--- src/rtl/cache_refill_ctrl.sv ---
// cache_refill_ctrl: line-refill controller between the 4-way cache and main
// memory. A miss is served as four 32-bit read beats that are assembled into
// a 128-bit line and handed to the cache as a one-cycle fill write.
// Optional feature macro: CACHE_REFILL_WRITEBACK_EN builds the WB state and
// victim register so that a dirty victim is written back before the refill.
module cache_refill_ctrl #(
  parameter int WORD_W = 32,
  parameter int LINE_W = 4 * WORD_W
) (
  input  logic              clk,
  input  logic              rst,
  input  logic              req_v_i,
  input  logic [31:0]       req_addr_i,
  output logic              req_ready_o,
  input  logic              victim_dirty_i,
  input  logic [31:0]       victim_addr_i,
  input  logic [LINE_W-1:0] victim_line_i,
  output logic              mem_ren_o,
  output logic              mem_wen_o,
  output logic [31:0]       mem_addr_o,
  output logic [WORD_W-1:0] mem_wdata_o,
  input  logic              mem_ack_i,
  input  logic [WORD_W-1:0] mem_rdata_i,
  output logic              fill_wen_o,
  output logic [31:0]       fill_addr_o,
  output logic [LINE_W-1:0] fill_line_o,
  output logic              busy_o
);

  localparam logic [1:0] IDLE = 2'd0;
  localparam logic [1:0] WB   = 2'd1;
  localparam logic [1:0] RD   = 2'd2;
  localparam logic [1:0] FILL = 2'd3;

  logic [1:0]        state_q, state_d;
  logic [1:0]        beatCnt_q, beatCnt_d;
  logic [31:0]       lineBase_q, lineBase_d;
  logic [LINE_W-1:0] assembly_q, assembly_d;
  logic [31:0]       fillAddr_q, fillAddr_d;
  logic [LINE_W-1:0] fillLine_q, fillLine_d;

`ifdef CACHE_REFILL_WRITEBACK_EN
  logic [31:0]       victimBase_q, victimBase_d;
  logic [LINE_W-1:0] victimLine_q, victimLine_d;
  logic              unused_bits;
  assign unused_bits = ^{req_addr_i[3:0], victim_addr_i[3:0]};
`else
  logic              unused_bits;
  assign unused_bits = ^{req_addr_i[3:0], victim_dirty_i, victim_addr_i, victim_line_i};
`endif

  // Next-state logic: request accept, beat sequencing and line assembly.
  always_comb begin
    state_d    = state_q;
    beatCnt_d  = beatCnt_q;
    lineBase_d = lineBase_q;
    assembly_d = assembly_q;
    fillAddr_d = fillAddr_q;
    fillLine_d = fillLine_q;
`ifdef CACHE_REFILL_WRITEBACK_EN
    victimBase_d = victimBase_q;
    victimLine_d = victimLine_q;
`endif
    case (state_q)
      IDLE: begin
        if (req_v_i) begin
          lineBase_d = {req_addr_i[31:4], 4'b0000};
          beatCnt_d  = 2'd0;
          state_d    = RD;
`ifdef CACHE_REFILL_WRITEBACK_EN
          if (victim_dirty_i) begin
            victimBase_d = {victim_addr_i[31:4], 4'b0000};
            victimLine_d = victim_line_i;
            state_d      = WB;
          end
`endif
        end
      end
`ifdef CACHE_REFILL_WRITEBACK_EN
      WB: begin
        if (mem_ack_i) begin
          beatCnt_d = beatCnt_q + 2'd1;
          if (beatCnt_q == 2'd3) begin
            state_d = RD;
          end
        end
      end
`endif
      RD: begin
        if (mem_ack_i) begin
          assembly_d[beatCnt_q*WORD_W +: WORD_W] = mem_rdata_i;
          beatCnt_d = beatCnt_q + 2'd1;
          if (beatCnt_q == 2'd3) begin
            fillLine_d = assembly_d;
            fillAddr_d = lineBase_q;
            state_d    = FILL;
          end
        end
      end
      FILL: begin
        state_d = IDLE;
      end
      default: begin
        state_d = IDLE;
      end
    endcase
  end

  // State registers; reset abandons any partial line, victim and open beat.
  always_ff @(posedge clk) begin
    if (rst) begin
      state_q    <= IDLE;
      beatCnt_q  <= 2'd0;
      lineBase_q <= '0;
      assembly_q <= '0;
      fillAddr_q <= '0;
      fillLine_q <= '0;
`ifdef CACHE_REFILL_WRITEBACK_EN
      victimBase_q <= '0;
      victimLine_q <= '0;
`endif
    end else begin
      state_q    <= state_d;
      beatCnt_q  <= beatCnt_d;
      lineBase_q <= lineBase_d;
      assembly_q <= assembly_d;
      fillAddr_q <= fillAddr_d;
      fillLine_q <= fillLine_d;
`ifdef CACHE_REFILL_WRITEBACK_EN
      victimBase_q <= victimBase_d;
      victimLine_q <= victimLine_d;
`endif
    end
  end

  // Memory-side outputs decoded purely from registered state and counters.
  always_comb begin
    mem_ren_o   = 1'b0;
    mem_wen_o   = 1'b0;
    mem_addr_o  = '0;
    mem_wdata_o = '0;
    if (state_q == RD) begin
      mem_ren_o  = 1'b1;
      mem_addr_o = {lineBase_q[31:4], beatCnt_q, 2'b00};
    end
`ifdef CACHE_REFILL_WRITEBACK_EN
    if (state_q == WB) begin
      mem_wen_o   = 1'b1;
      mem_addr_o  = {victimBase_q[31:4], beatCnt_q, 2'b00};
      mem_wdata_o = victimLine_q[beatCnt_q*WORD_W +: WORD_W];
    end
`endif
  end

  assign req_ready_o = (state_q == IDLE);
  assign busy_o      = (state_q != IDLE);
  assign fill_wen_o  = (state_q == FILL);
  assign fill_addr_o = fillAddr_q;
  assign fill_line_o = fillLine_q;

endmodule

--- config.mk ---
export PLATFORM = ihp-sg13g2
export DESIGN_NAME = cache_refill_ctrl
export DESIGN_NICKNAME = d
export VERILOG_FILES = /design/src/rtl/cache_refill_ctrl.sv
export SDC_FILE = /design/constraint.sdc
export NUM_CORES = 1
export LEC_CHECK = 0
export ABC_AREA = 1
export BUFFER_PORTS_ARGS = -buffer_cell sg13g2_buf_2
export CELL_PAD_IN_SITES_DETAIL_PLACEMENT = 1
export CELL_PAD_IN_SITES_GLOBAL_PLACEMENT = 1
export CORE_ASPECT_RATIO = 0.8
export CORE_UTILIZATION = 40
export CTS_CLUSTER_SIZE = 8
export DETAILED_ROUTE_END_ITERATION = 16
export MAX_ROUTING_LAYER = Metal4
export PLACE_DENSITY_LB_ADDON = 0.1
export SLEW_MARGIN = 20
export SYNTH_ARGS = -nofsm -noshare
export SYNTH_HDL_FRONTEND = slang
export SYNTH_SLANG_ARGS = --single-unit
--- constraint.sdc ---
create_clock -name clk -period 1.2 [get_ports clk]
set_clock_uncertainty 0.15 [all_clocks]
set_input_delay 0.06 -clock clk [delete_from_list [all_inputs] [get_ports clk]]
set_output_delay 0.06 -clock clk [all_outputs]
set_load 0.1 [all_outputs]
* Word-level counts from Yosys, hierarchy flattened
Cells that the tools add are included.
** Word-level totals
- Memories kept :: 0
- Register bits after elaboration :: 316
- Output and inout port bits :: 229
- Bits in writable memories :: 0
- Bits in latches :: 0
- Input bits :: 229
- Bits in read-only memories :: 0
- Word-level logic and storage cells :: 34
** Operators by class
- Div/mod/pow operators :: 0
- Shift-type cells :: 2
- Reductions and logical operators :: 8
- Eq/ne operators :: 6
- Bitwise gates (word level) :: 0
- $add $sub $neg :: 2
- Order comparisons :: 0
- Muxes and demuxes :: 10
- Multipliers :: 0
** Operators by type and width (number)
- bitwise mux 128 bit :: 1
- variable shift 32 x 34 -> 128 bit, first input constant :: 1
- variable part select 32 x 34 -> 128 bit :: 1
- negation 7 -> 34 bit :: 1
- 2-to-1 mux 32 bit :: 1
- 2-to-1 mux 2 bit :: 5
- AND reduction 3 bit :: 3
- case mux 2 bit (2 select lines) :: 2
- equality test 2 bit, second input constant :: 3
- != test 2 bit, second input constant :: 3
- AND reduction 2 bit :: 2
- nonzero test 2 bit :: 2
- adder 2 x 1 -> 2 bit, second input constant :: 1
- zero test 2 bit :: 1
- 2-to-1 mux 1 bit :: 1

* Longest topological paths before layout
Gate-level depths: netlist of the first run.
- Depth after elaboration :: 4
- Gate-level depth with buffers :: 9
- Mapped depth without buffers :: 6

* Worst setup path after synthesis of the first run
No wires, ideal clock.
- Path type :: register -> register
- Start :: register state_q[1]
- End :: register fillAddr_q[31] (netlist: fill_addr_o[31])
- Buffers on the path :: 1
- Period minus slack after synthesis :: 2.001 ns
- Data required time :: 0.924 ns
- Slack :: -0.801 ns
- Setup time :: 0.126 ns
- Arrival :: 1.724 ns
- Stages on the path, launching flop included :: 8
- Cells stage by stage :: dfrbpq_1 -> inv_2 -> nor2_2 -> inv_2 -> buf_2 -> nor2_1 -> nand2_1 -> a21oi_1
** Between the ends
- Longest elaborated chain between the ends :: 2
** RTL lines
- start: declaration :: line 35 : logic [1:0] state_q, state_d;
- start signal: assignment :: line 123 : state_q <= state_d;
- equality test 2 bit :: line 64 : case (state_q)
- AND reduction 3 bit (no line)
- end signal: assignment :: line 127 : fillAddr_q <= fillAddr_d;
- end: declaration :: line 39 : logic [31:0] fillAddr_q, fillAddr_d;
No other way between the ends.
A chain may end at the register's enable or synchronous reset.

* Final worst setup path of the first run
- Start :: register beatCnt_q[0]
- End :: register fillLine_q[112] (netlist: fill_line_o[112])
** Between the ends
- Longest elaborated chain between the ends :: 3
- Elaborated cells between the ends (all ways) :: 6
- Classes of those cells :: add/sub (1); eq/ne (1); shift (2); mux (1); reduce/logical (1)
** RTL lines
- start: declaration :: line 36 : logic [1:0] beatCnt_q, beatCnt_d;
- start signal: assignment :: line 124 : beatCnt_q <= beatCnt_d;
- negation 7 -> 34 bit :: line 91 : assembly_d[beatCnt_q*WORD_W +: WORD_W] = mem_rdata_i;
- variable part select 32 x 34 -> 128 bit / variable shift 32 x 34 -> 128 bit (equally long branches) :: line 91
- bitwise mux 128 bit :: line 91
- end signal: assignment :: line 128 : fillLine_q <= fillLine_d;
- end: declaration :: line 40 : logic [LINE_W-1:0] fillLine_q, fillLine_d;
Parallel ways exist; a longest one is shown, timed or not.

==> summary.md, run 1 <==
| Metric | Value |
|---|---|
| Pwr Density | 622 nW/um^2 |
| Max clock buf depth | 3 |
| Post-layout minimum cycle time | 1.33 ns |
| Initial antenna violation count | 0 |
| Yosys reg bits | 284 |
| Initial drt markers | roughly 570 |
| Endpoints failing setup | roughly 260 |
| Final WL | 75,700 um |
| # diodes | 0 |
| RSZ-0062 raised after global routing | yes |
| Final nets | 2,767 |
| CTS Sinks | 284 |
| Post-route antenna net violation count | 0 |
| Worst hold path type | in -> reg |
| Hold path depth | 5 |
| CTS tree | done |
| Worst Reg-to-Reg Cells | 9 |
| Grt total ovfl | 0 |
| Core box area | approximately 63,000 sq um |
| Primary flip-flop cell chosen by synthesis mapping | dfrbpq_1 |
| Top-Level Pins | 458 |
| Critical Path RT | around 1.2 ns |
| CTS Root Cell | buf_16 |
| Rows | 59 |
| Period utilization | 1.11 |
| Routed vias | between 10,000 and 15,000 |
| Area Overhead vs Synth | 59.1% |
| Post-synthesis sequential area ratio | 0.542 |
| Rel. slew slack | 0.887 |
| Number of max-fanout violations in the final report | 0 |
| Setup crit start kind | register |
| R2R Setup Slk | -0.13 ns |
| Post-Synthesis Cell Area | 25,700 sq um |
| H-tree depth | 3 |
| Total chip power | between 20,000 and 30,000 uW |
| FILL cells | 3,958 |
| Hold Vio Cnt, Final | 0 |
| Yosys cell types | 23 |
| Die area | 83,200 sq um |
| Via density | 5.29 |
| Worst Setup End Kind | register |
| Avg WL per Cell | approximately 30 um |
| Reg clk slew, reported paths | 0.03 ns |
| Width of the die | 318 um |
| Worst-Skew Late Latency | 0.27 ns |
| Critical path arrival | 1.32 ns |
| Die H | 262 um |
| Yosys warns | 1 |
| Fmax | around 750 MHz |
| Failing checks | setup timing |
| Hold path start | mem_ack_i |
| First-pass detailed-route iteration total | 5 |
| GRT Total Usage | 0.152 |
| Peak supply drop | 0.0136 V |
| End of the worst register-to-register path | fill_line_o[112] |
| Hold path endpoint | fill_addr_o[20] |
| Max-cap viol count | 0 |
| Final hold slack | 0.0476 ns |
| Share of layout cells above drive strength 1 | 0.420 |
| DRC | 0 |
| Leakage | roughly 1.5 uW |
| WS Path Type | reg -> reg |
| Least-Margin Pin Slew | 0.284 ns |
| First-pass GRT wire length | 107,000 um |
| RR Startpoint | beatCnt_q[0] |
| Syn avg cell area | 15.2 sq um |
| Initial cell density of the core | 0.407 |
| Fin worst setup slack | -0.128 ns |
| Pin count of the biggest net entering global routing | 9 |
| TritonCTS buffer count | 45 |
| Synthesized instance count | ~1,700 |
| Crit-path max FO | 8 |
| Vias in the first global route | 14,400 |
| N_taps | 0 |
| PortBufs | 253 |
| GP Congestion | between 0.6 and 0.7 |
| Setup TNS | -16.71 ns |
| Outcome | finished with violations |
| Pins Over Slew Limit | 0 |
| DP Wirelength | 54,300 um |
-- through the flow --
stage	cell area (sq um)	utilization	setup slack, ns	instances
floorplan	29100	-	-0.482	2004
global placement	33200	0.527	-0.0796	2366
detailed placement	33200	0.527	-0.136	2366
CTS	38000	0.602	-0.122	2506
global route	40800	0.647	-0.214	2541
finish	40800	0.647	-0.128	2541
-- layer usage --
metal / vias up / routed length, um / track usage
Metal5: - / 0 / -
Metal4: 0 / 1400 / 0.000877
Metal3: 188 / 31800 / 0.175
Metal2: 6291 / 42500 / 0.273
Metal1: 6969 / - / -
-- layout by cell type (no fill, tap or decap) --
cell / Yosys / final
dfrbpq_2: 0 / 3
a21oi_2: 0 / 72
nand3b_1: 1 / 1
tielo: 1 / 39
nand3_1: 68 / 68
buf_4: 23 / 21
dfrbpq_1: 284 / 281
a22oi_1: 1 / 1
nor2b_1: 33 / 30
nor3_1: 57 / 35
nor3_2: 40 / 62
buf_8: 13 / 103
tiehi: 1 / 284
inv_4: 0 / 4
nor2_1: 377 / 189
inv_8: 0 / 1
buf_16: 1 / 121
a21oi_1: 120 / 48
inv_1: 64 / 63
nand2_1: 309 / 134
nor2_2: 12 / 200
nand2_2: 13 / 188
buf_1: 84 / 114
inv_2: 5 / 2
o21ai_1: 124 / 124
nor2b_2: 1 / 4
buf_2: 51 / 286
dlygate4sd3_1: 0 / 63
-- worst max-delay path by stage --
stage / from / end / slack, ns / cells after the start
finish: beatCnt_q[0] / fill_line_o[112] / -0.13 / 9
global route: state_q[1] / mem_addr_o[7] / -0.21 / 8
CTS: state_q[1] / mem_addr_o[12] / -0.12 / 8
detailed placement: beatCnt_q[1] / assembly_q[44] / -0.14 / 8
global placement: beatCnt_q[1] / assembly_q[41] / -0.08 / 8
floorplan: state_q[0] / lineBase_q[11] / -0.48 / 6
-- Yosys cell counts, types with 5 or more instances --
library cell	count	area, sq um
buf_1	84	610
nand2_1	309	2240
nor3_2	40	653
nand2_2	13	142
dfrbpq_1	284	13900
buf_4	23	334
nand3_1	68	617
nor2_2	12	131
nor2_1	377	2740
o21ai_1	124	1120
buf_2	51	463
a21oi_1	120	1090
inv_1	64	348
nor3_1	57	517
nor2b_1	33	299
buf_8	13	307
inv_2	5	36.3
-- sequential cells by signal, summed over array words and instances, names as in the netlist --
signal       flops
fill_addr_o     28
state_q          2
lineBase_q      28
assembly_q      96
beatCnt_q        2
fill_line_o    128
-- kinds of logic (layout without fill, tap and decap cells) --
group                  after synthesis  count (layout)  share of synthesized area
AOI/OAI and AO/OA                  245             245                     0.0867
buffers and inverters              241             778                     0.0835
other                                2             323                   0.000566
and+or+nand+nor                    911             911                      0.287
DFF                                284             284                      0.542
-- timing repair --
action	in CTS	in global routing
hold buffers	63	0
setup buffers	39	43
endpoints found under the hold margin	150	0
gates resized for setup	163	424
endpoints found under the setup margin	252	314
pin swaps	24	162
-- final cells by class --
cell class / instances / area, sq um / share of cell area
Clock buffer: 49 / 2220 / 0.0544
Clock inverter: 1 / 10.9 / 0.000267
Inverter: 69 / 408 / 0.0100
Multi-Input combinational cell: 1156 / 11500 / 0.281
Sequential cell: 284 / 13900 / 0.341
Tie cell: 323 / 2340 / 0.0574
Timing Repair Buffer: 659 / 10500 / 0.256
-- power breakdown --
| part | switching (uW) | total, uW | internal, uW |
|---|---|---|---|
| sequential | 97.9 | 13300 | 13200 |
| clock | 3080 | 9030 | 5950 |
| combinational | 1860 | 3050 | 1190 |
| total | 5040 | 25400 | 20300 |
-- worst max-delay path, stage by stage (launching register included) --
cell      delay [ns]
dfrbpq_2        0.22
buf_8           0.09
nand2_2         0.07
nor2b_2         0.10
nand2_2         0.14
buf_8           0.13
buf_16          0.09
buf_16          0.08
nor2_2          0.06
nor3_2          0.05
(Power assumes the default switching activity.)
==> inputs of run 2 (changes only) <==
Settings changed: ABC_AREA 1 to unset.
Clock period 1.2 ns to 1.69 ns, I/O delays scaled along.
==> summary.md, run 2 <==
| Metric | Value |
|---|---|
| Outcome | completed (was finished with violations) |
| Instance count on the critical path | 6 (was 9) |
| Total chip power | 15,900 uW (was 25,400 uW) |
| Initial drt markers | 285 (was 571) |
| Critical path arrival | 1.59 ns (was 1.32 ns) |
| Hold Vio Cnt, Final | 0 (unchanged) |
| Yosys reg bits | 284 (unchanged) |
| Die area | 79,200 sq um (was 83,200 sq um) |
| Avg WL per Cell | 27.4 um (was 29.8 um) |
| Placement Cell Area | 28,700 sq um (was 33,200 sq um) |
| First-pass detailed-route iteration total | 4 (was 5) |
| Share of layout cells above drive strength 1 | 0.186 (was 0.420) |
| PortBufs | 253 (unchanged) |
| Top-Level Pins | 458 (unchanged) |
| Synth top area share | 0.574 (was 0.542) |
| Initial cell density of the core | 0.409 (was 0.407) |
| Placed cells | 1,775 (was 2,366) |
| Worst Reg-to-Reg Cells | 6 (was 9) |
| WL Metal4 | 412 um (was 1400 um) |
| Least-Margin Pin Slew | 0.341 ns (was 0.284 ns) |
| GRT Total Usage | 0.117 (was 0.152) |
| FILL cells | 3,828 (was 3,958) |
| CTS Sinks | 284 (unchanged) |
| Endpoints failing setup | 0 (was 256) |
| Post-synthesis sequential area ratio | 0.574 (was 0.542) |
| Setup TNS | 0 ns (was -16.71 ns) |
| Peak supply drop | 0.00782 V (was 0.0136 V) |
| Synth top cells by count | dfrbpq_1, nor2b_1, mux2_1 (was nor2_1, nand2_1, dfrbpq_1) |
| Syn avg cell area | 20.2 sq um (was 15.2 sq um) |
| Final Cell Area | 32,000 sq um (was 40,800 sq um) |
| Grt total ovfl | 0 (unchanged) |
| CTS Root Cell | buf_8 (was buf_16) |
| Pin count of the biggest net entering global routing | 9 (unchanged) |
| Area leader, netlist | dfrbpq_1 (unchanged) |
| Max clock buf depth | 3 (unchanged) |
| Width of the die | 310 um (was 318 um) |
| Final WL | 51,900 um (was 75,700 um) |
| H-tree depth | 3 (unchanged) |
| Die H | 255 um (was 262 um) |
| DRC | 0 (unchanged) |
| Leakage | 1.73 uW (was 1.50 uW) |
| Most frequent cells in the layout | dfrbpq_1, tiehi, buf_2, nor2b_1, mux2_1 (was buf_2, tiehi, dfrbpq_1, nor2_2, nor2_1) |
| Rows | 57 (was 59) |
| Max-cap viol count | 0 (unchanged) |
| Area Overhead vs Synth | 31.9% (was 59.1%) |
| Post-route antenna net violation count | 0 (unchanged) |
| Metal2 WL | 28,800 um (was 42,500 um) |
| Most numerous cell in the Yosys netlist | dfrbpq_1 (was nor2_1) |
| Crit-path max FO | 8 (unchanged) |
| Critical Path RT | 1.71 ns (was 1.20 ns) |
| First-pass GRT wire length | 79,000 um (was 107,000 um) |
| Primary flip-flop cell chosen by synthesis mapping | dfrbpq_1 (unchanged) |
| Post-layout minimum cycle time | 1.57 ns (was 1.33 ns) |
| Rel. slew slack | 0.864 (was 0.887) |
| Post-Synthesis Cell Area | 24,300 sq um (was 25,700 sq um) |
| # diodes | 0 (unchanged) |
| TritonCTS buffer count | 45 (unchanged) |
| Synth area leaders | dfrbpq_1, mux2_1, nor2b_1 (was dfrbpq_1, nor2_1, nand2_1) |
| Post-Route Utilization | 0.540 (was 0.647) |
| Core box area | 59,300 sq um (was 63,100 sq um) |
| WS Path Type | reg -> reg (unchanged) |
| Worst hold path type | in -> reg (unchanged) |
| Pwr Density | 498 nW/um^2 (was 622 nW/um^2) |
| Initial antenna violation count | 0 (unchanged) |
| Max reg flops | 128 (unchanged) |
| Via density | 4.98 (was 5.29) |
| Fmax | 635 MHz (was 753 MHz) |
| RSZ-0062 raised after global routing | no (was yes) |
| WP buf/inv | 3 (was 4) |
| Worst-Skew Late Latency | 0.31 ns (was 0.27 ns) |
| Synthesized instance count | 1,198 (was 1,683) |
| Metal3 WL post-DR | 22,600 um (was 31,800 um) |
| Crit-path cells | or2_2 -> inv_4 -> buf_2 -> nand3_1 -> dlygate4sd3_1 -> a21oi_1 (was buf_8 -> nand2_2 -> nor2b_2 -> nand2_2 -> buf_8 -> buf_16 -> buf_16 -> nor2_2 -> nor3_2) |
| Hold path depth | 4 (was 5) |
| Number of max-fanout violations in the final report | 0 (unchanged) |
| Period utilization | 0.932 (was 1.11) |
| Pins Over Slew Limit | 0 (unchanged) |
| N_taps | 0 (unchanged) |
| GP Congestion | 0.673 (was 0.628) |
| Final nets | 2,121 (was 2,767) |
| Reg clk slew, reported paths | 0.03 ns (about the same) |
| Worst Setup End Kind | register (unchanged) |
| Final Non-Filler Cells | 1,895 (was 2,541) |
| DP Wirelength | 39,800 um (was 54,300 um) |
| Slowest-stage cell, CP | dlygate4sd3_1 (was dfrbpq_2) |
| Yosys warns | 1 (unchanged) |
| Vias in the first global route | 10,900 (was 14,400) |
| Routed vias | 9,429 (was 13,400) |
| CP peak stage delay | 0.41 ns (was 0.22 ns) |
| CP top delay family | buffers and inverters (was simple AND/OR/NAND/NOR gates) |
| Setup crit start kind | register (unchanged) |
| Yosys cell types | 27 (was 23) |
| CTS tree | done (unchanged) |
==> run 2: cell types whose count changed after synthesis, sizes merged, moves of 33 or more <==
cell   previous run  this run
nor2            389        35
nand2           322        33
mux2              0       220
nor2b            34       250
nor3             97         2
a21oi           120        28
o21ai           124        60
nand3            68        28
or4               0        33
==> run 2: worst paths after layout <==
kind / to / start / slack [ns]
min reg2reg: fill_line_o[96] / fill_line_o[96] / 0.15
max reg2reg: lineBase_q[19] / state_q[0] / 0.12
min: lineBase_q[16] / req_v_i / 0.05
max: lineBase_q[19] / state_q[0] / 0.12
==> run 2: timing repair <==
| item | CTS | global route |
|---|---|---|
| setup buffers | 0 | 1 |
| cloned | 0 | 0 |
| hold endpoints to repair | 158 | 0 |
| setup endpoints to repair | 7 | 88 |
| gates resized for setup | 1 | 14 |
| hold buffers | 69 | 0 |
| pin swaps | 0 | 2 |
==> run 2: layer usage <==
metal	global-route usage	part of all wire	vias up
Metal4	0	0.0079	0
Metal2	0.209	0.56	4123
Metal3	0.137	0.44	57
Metal5	-	0	-
Metal1	-	-	5249
==> run 2: final cells by class <==
| class | count | area (sq um) | share of cell area |
|---|---|---|---|
| Sequential cell | 284 | 13900 | 0.435 |
| Multi-Input combinational cell | 733 | 8750 | 0.274 |
| Timing Repair Buffer | 468 | 4740 | 0.148 |
| Tie cell | 323 | 2340 | 0.0733 |
| Clock buffer | 49 | 2030 | 0.0634 |
| Inverter | 37 | 207 | 0.00647 |
| Clock inverter | 1 | 10.9 | 0.000340 |
==> run 2: logic make-up (layout without fill, tap and decap cells) <==
family | count (synthesis) | in the layout | synth area share
buffers and inverters | 179 | 555 | 0.0652
flip-flops | 284 | 284 | 0.574
AO/OA/AOI/OAI | 90 | 90 | 0.0341
multiplexers | 220 | 220 | 0.165
AND/OR/NAND/NOR | 423 | 423 | 0.162
other | 2 | 323 | 0.000598
==> run 2: where the power goes <==
part / switching (uW) / internal, uW
sequential: 25.8 / 9210
combinational: 596 / 284
clock: 1990 / 3820
total: 2610 / 13300
==> run 2: metrics by stage <==
step	setup slack, ns	hold slack, ns
floorplan	0.118	0.0416
global placement	0.0902	0.112
detailed placement	0.0471	0.114
CTS	0.000170	0.0185
global route	0.00514	0.0568
finish	0.115	0.0539
==> run 2: worst register-to-register path: cells and delay by family (launching register included) <==
kind	cells	stage delay, ns
flops	1	0.24
buf+inv	3	0.61
simple gates	2	0.33
compound gates	1	0.10
==> inputs of run 3 (changes only) <==
Settings changed: CORE_ASPECT_RATIO 0.8 to 1.75.
==> summary.md, run 3 (same netlist as run 2, synthesis figures left out) <==
| Metric | Value |
|---|---|
| RSZ-0062 raised after global routing | no (unchanged) |
| Endpoints failing setup | 0 (unchanged) |
| Critical path arrival | 1.60 ns (was 1.59 ns) |
| Critical Path RT | 1.68 ns (was 1.71 ns) |
| Die area | 79,800 sq um (was 79,200 sq um) |
| Fmax | 619 MHz (was 635 MHz) |
| CTS tree | done (unchanged) |
| Initial cell density of the core | 0.406 (was 0.409) |
| Routed vias | 9,491 (was 9,429) |
| Pin count of the biggest net entering global routing | 9 (unchanged) |
| DP Wirelength | 40,400 um (was 39,800 um) |
| Multi-input gate area in the final layout | 8750 sq um (unchanged) |
| Setup TNS | 0 ns (unchanged) |
| TritonCTS buffer count | 45 (unchanged) |
| Die H | 361 um (was 255 um) |
| Most frequent cells in the layout | dfrbpq_1, tiehi, buf_2, nor2b_1, mux2_1 (unchanged) |
| Pins Over Slew Limit | 0 (unchanged) |
| CP Launch Point | state_q[0] (unchanged) |
| Initial antenna violation count | 0 (unchanged) |
| H-tree depth | 3 (unchanged) |
| WS Path Type | reg -> reg (unchanged) |
| Post-layout minimum cycle time | 1.62 ns (was 1.57 ns) |
| Worst Setup End Kind | register (unchanged) |
| Max reg flops | 128 (unchanged) |
| CTS Root Cell | buf_16 (was buf_8) |
| PortBufs | 253 (unchanged) |
| # diodes | 0 (unchanged) |
| Top-Level Pins | 458 (unchanged) |
| Hold path start | req_v_i (unchanged) |
| Core box area | 59,700 sq um (was 59,300 sq um) |
| Reg clk slew, reported paths | 0.02 ns (was 0.03 ns) |
| CP top delay family | buffers and inverters (unchanged) |
| Crit-path max FO | 8 (unchanged) |
| Slowest-stage cell, CP | dlygate4sd3_1 (unchanged) |
| Register area | 13,900 sq um (unchanged) |
| Final Cell Area | 32,200 sq um (was 32,000 sq um) |
| Initial drt markers | 256 (was 285) |
| WP buf/inv | 4 (was 3) |
| GRT Total Usage | 0.116 (was 0.117) |
| CTS Sinks | 284 (unchanged) |
| Rows | 85 (was 57) |
| Via density | 4.98 (about the same) |
| Final Non-Filler Cells | 1,905 (was 1,895) |
| Width of the die | 221 um (was 310 um) |
| Least-Margin Pin Slew | 0.273 ns (was 0.341 ns) |
| DRC | 0 (unchanged) |
| Rel. slew slack | 0.891 (was 0.864) |
| Crit-path cells | buf_1 -> or2_2 -> inv_2 -> buf_8 -> nand3_1 -> dlygate4sd3_1 -> a21oi_1 (was or2_2 -> inv_4 -> buf_2 -> nand3_1 -> dlygate4sd3_1 -> a21oi_1) |
| Area Overhead vs Synth | 32.6% (was 31.9%) |
| Max-cap viol count | 0 (unchanged) |
| Placed cells | 1,787 (was 1,775) |
| N_taps | 0 (unchanged) |
| Pwr Density | 509 nW/um^2 (was 498 nW/um^2) |
| Final nets | 2,131 (was 2,121) |
| First-pass detailed-route iteration total | 4 (unchanged) |
| Placement Cell Area | 28,800 sq um (was 28,700 sq um) |
| Setup crit start kind | register (unchanged) |
| Leakage | 1.76 uW (was 1.73 uW) |
| Number of max-fanout violations in the final report | 0 (unchanged) |
| Vias in the first global route | 10,900 (about the same) |
| CP peak stage delay | 0.39 ns (was 0.41 ns) |
| FILL cells | 3,836 (was 3,828) |
| Post-route antenna net violation count | 0 (unchanged) |
| Worst-Skew Late Latency | 0.27 ns (was 0.31 ns) |
| Peak supply drop | 0.00882 V (was 0.00782 V) |
| Share of layout cells above drive strength 1 | 0.180 (was 0.186) |
| GP Congestion | 0.701 (was 0.673) |
| Avg WL per Cell | 27.2 um (was 27.4 um) |
| Grt total ovfl | 0 (unchanged) |
| Final WL | 51,900 um (about the same) |
| Outcome | completed (unchanged) |
| RR Startpoint | state_q[0] (unchanged) |
| Max clock buf depth | 3 (unchanged) |
| Period utilization | 0.957 (was 0.932) |
| Hold Vio Cnt, Final | 0 (unchanged) |
| Worst hold path type | in -> reg (unchanged) |
| First-pass GRT wire length | 78,500 um (was 79,000 um) |
run 3: changes by cell type in the layout (fill, tap and decap cells not counted), sizes merged:
cell | previous run | this run
dlygate4sd3 | 69 | 66
buf | 448 | 461
run 3: worst paths after layout:
kind,depth (start not counted),end,slack [ns]
worst min-delay path,4,state_q[1],0.05
worst min register to register,2,fill_line_o[121],0.14
worst max-delay path,7,lineBase_q[15],0.07
worst max register to register,7,lineBase_q[15],0.07
run 3: power breakdown:
group	switching (uW)	total, uW	internal, uW
Clock	2050	6270	4220
Sequential	25.0	9240	9210
Combinational	595	876	281
Total	2670	16400	13700
run 3: final cells by class:
class	count	share of cell area
clock buffer	49	0.0691
timing repair buffer	478	0.147
tie	323	0.0729
multi-input combinational	733	0.272
sequential	284	0.432
clock inverter	1	0.000338
inverter	37	0.00632
run 3: through the flow:
step	worst slack, ns	power [uW]	hold WS [ns]	utilization
2_1_floorplan	0.118	9890	0.0416	-
6_report	0.0733	16400	0.0541	0.539
5_1_grt	0.00387	16800	0.0456	0.539
3_5_place_dp	0.0821	10100	0.111	0.483
3_3_place_gp	0.106	10100	0.111	0.483
4_1_cts	0.0275	16500	0.0193	0.538
run 3: repair_timing:
item / CTS / global route
setup buffers: 0 / 2
endpoints found under the setup margin: 0 / 19
gates resized for setup: 0 / 4
hold endpoints to repair: 152 / 0
hold buffers: 66 / 0
run 3: metal layers:
layer,track usage,vias to the layer above,wire length [um]
Metal1,-,5260,-
Metal2,0.201,4177,27600
Metal3,0.141,54,24000
Metal4,0,0,297
Metal5,-,-,0
run 3: tightest hold or removal path, stage by stage:
cell    delay, ns
buf_2        0.10
buf_1        0.14
nor2_1       0.07
nor3_1       0.04
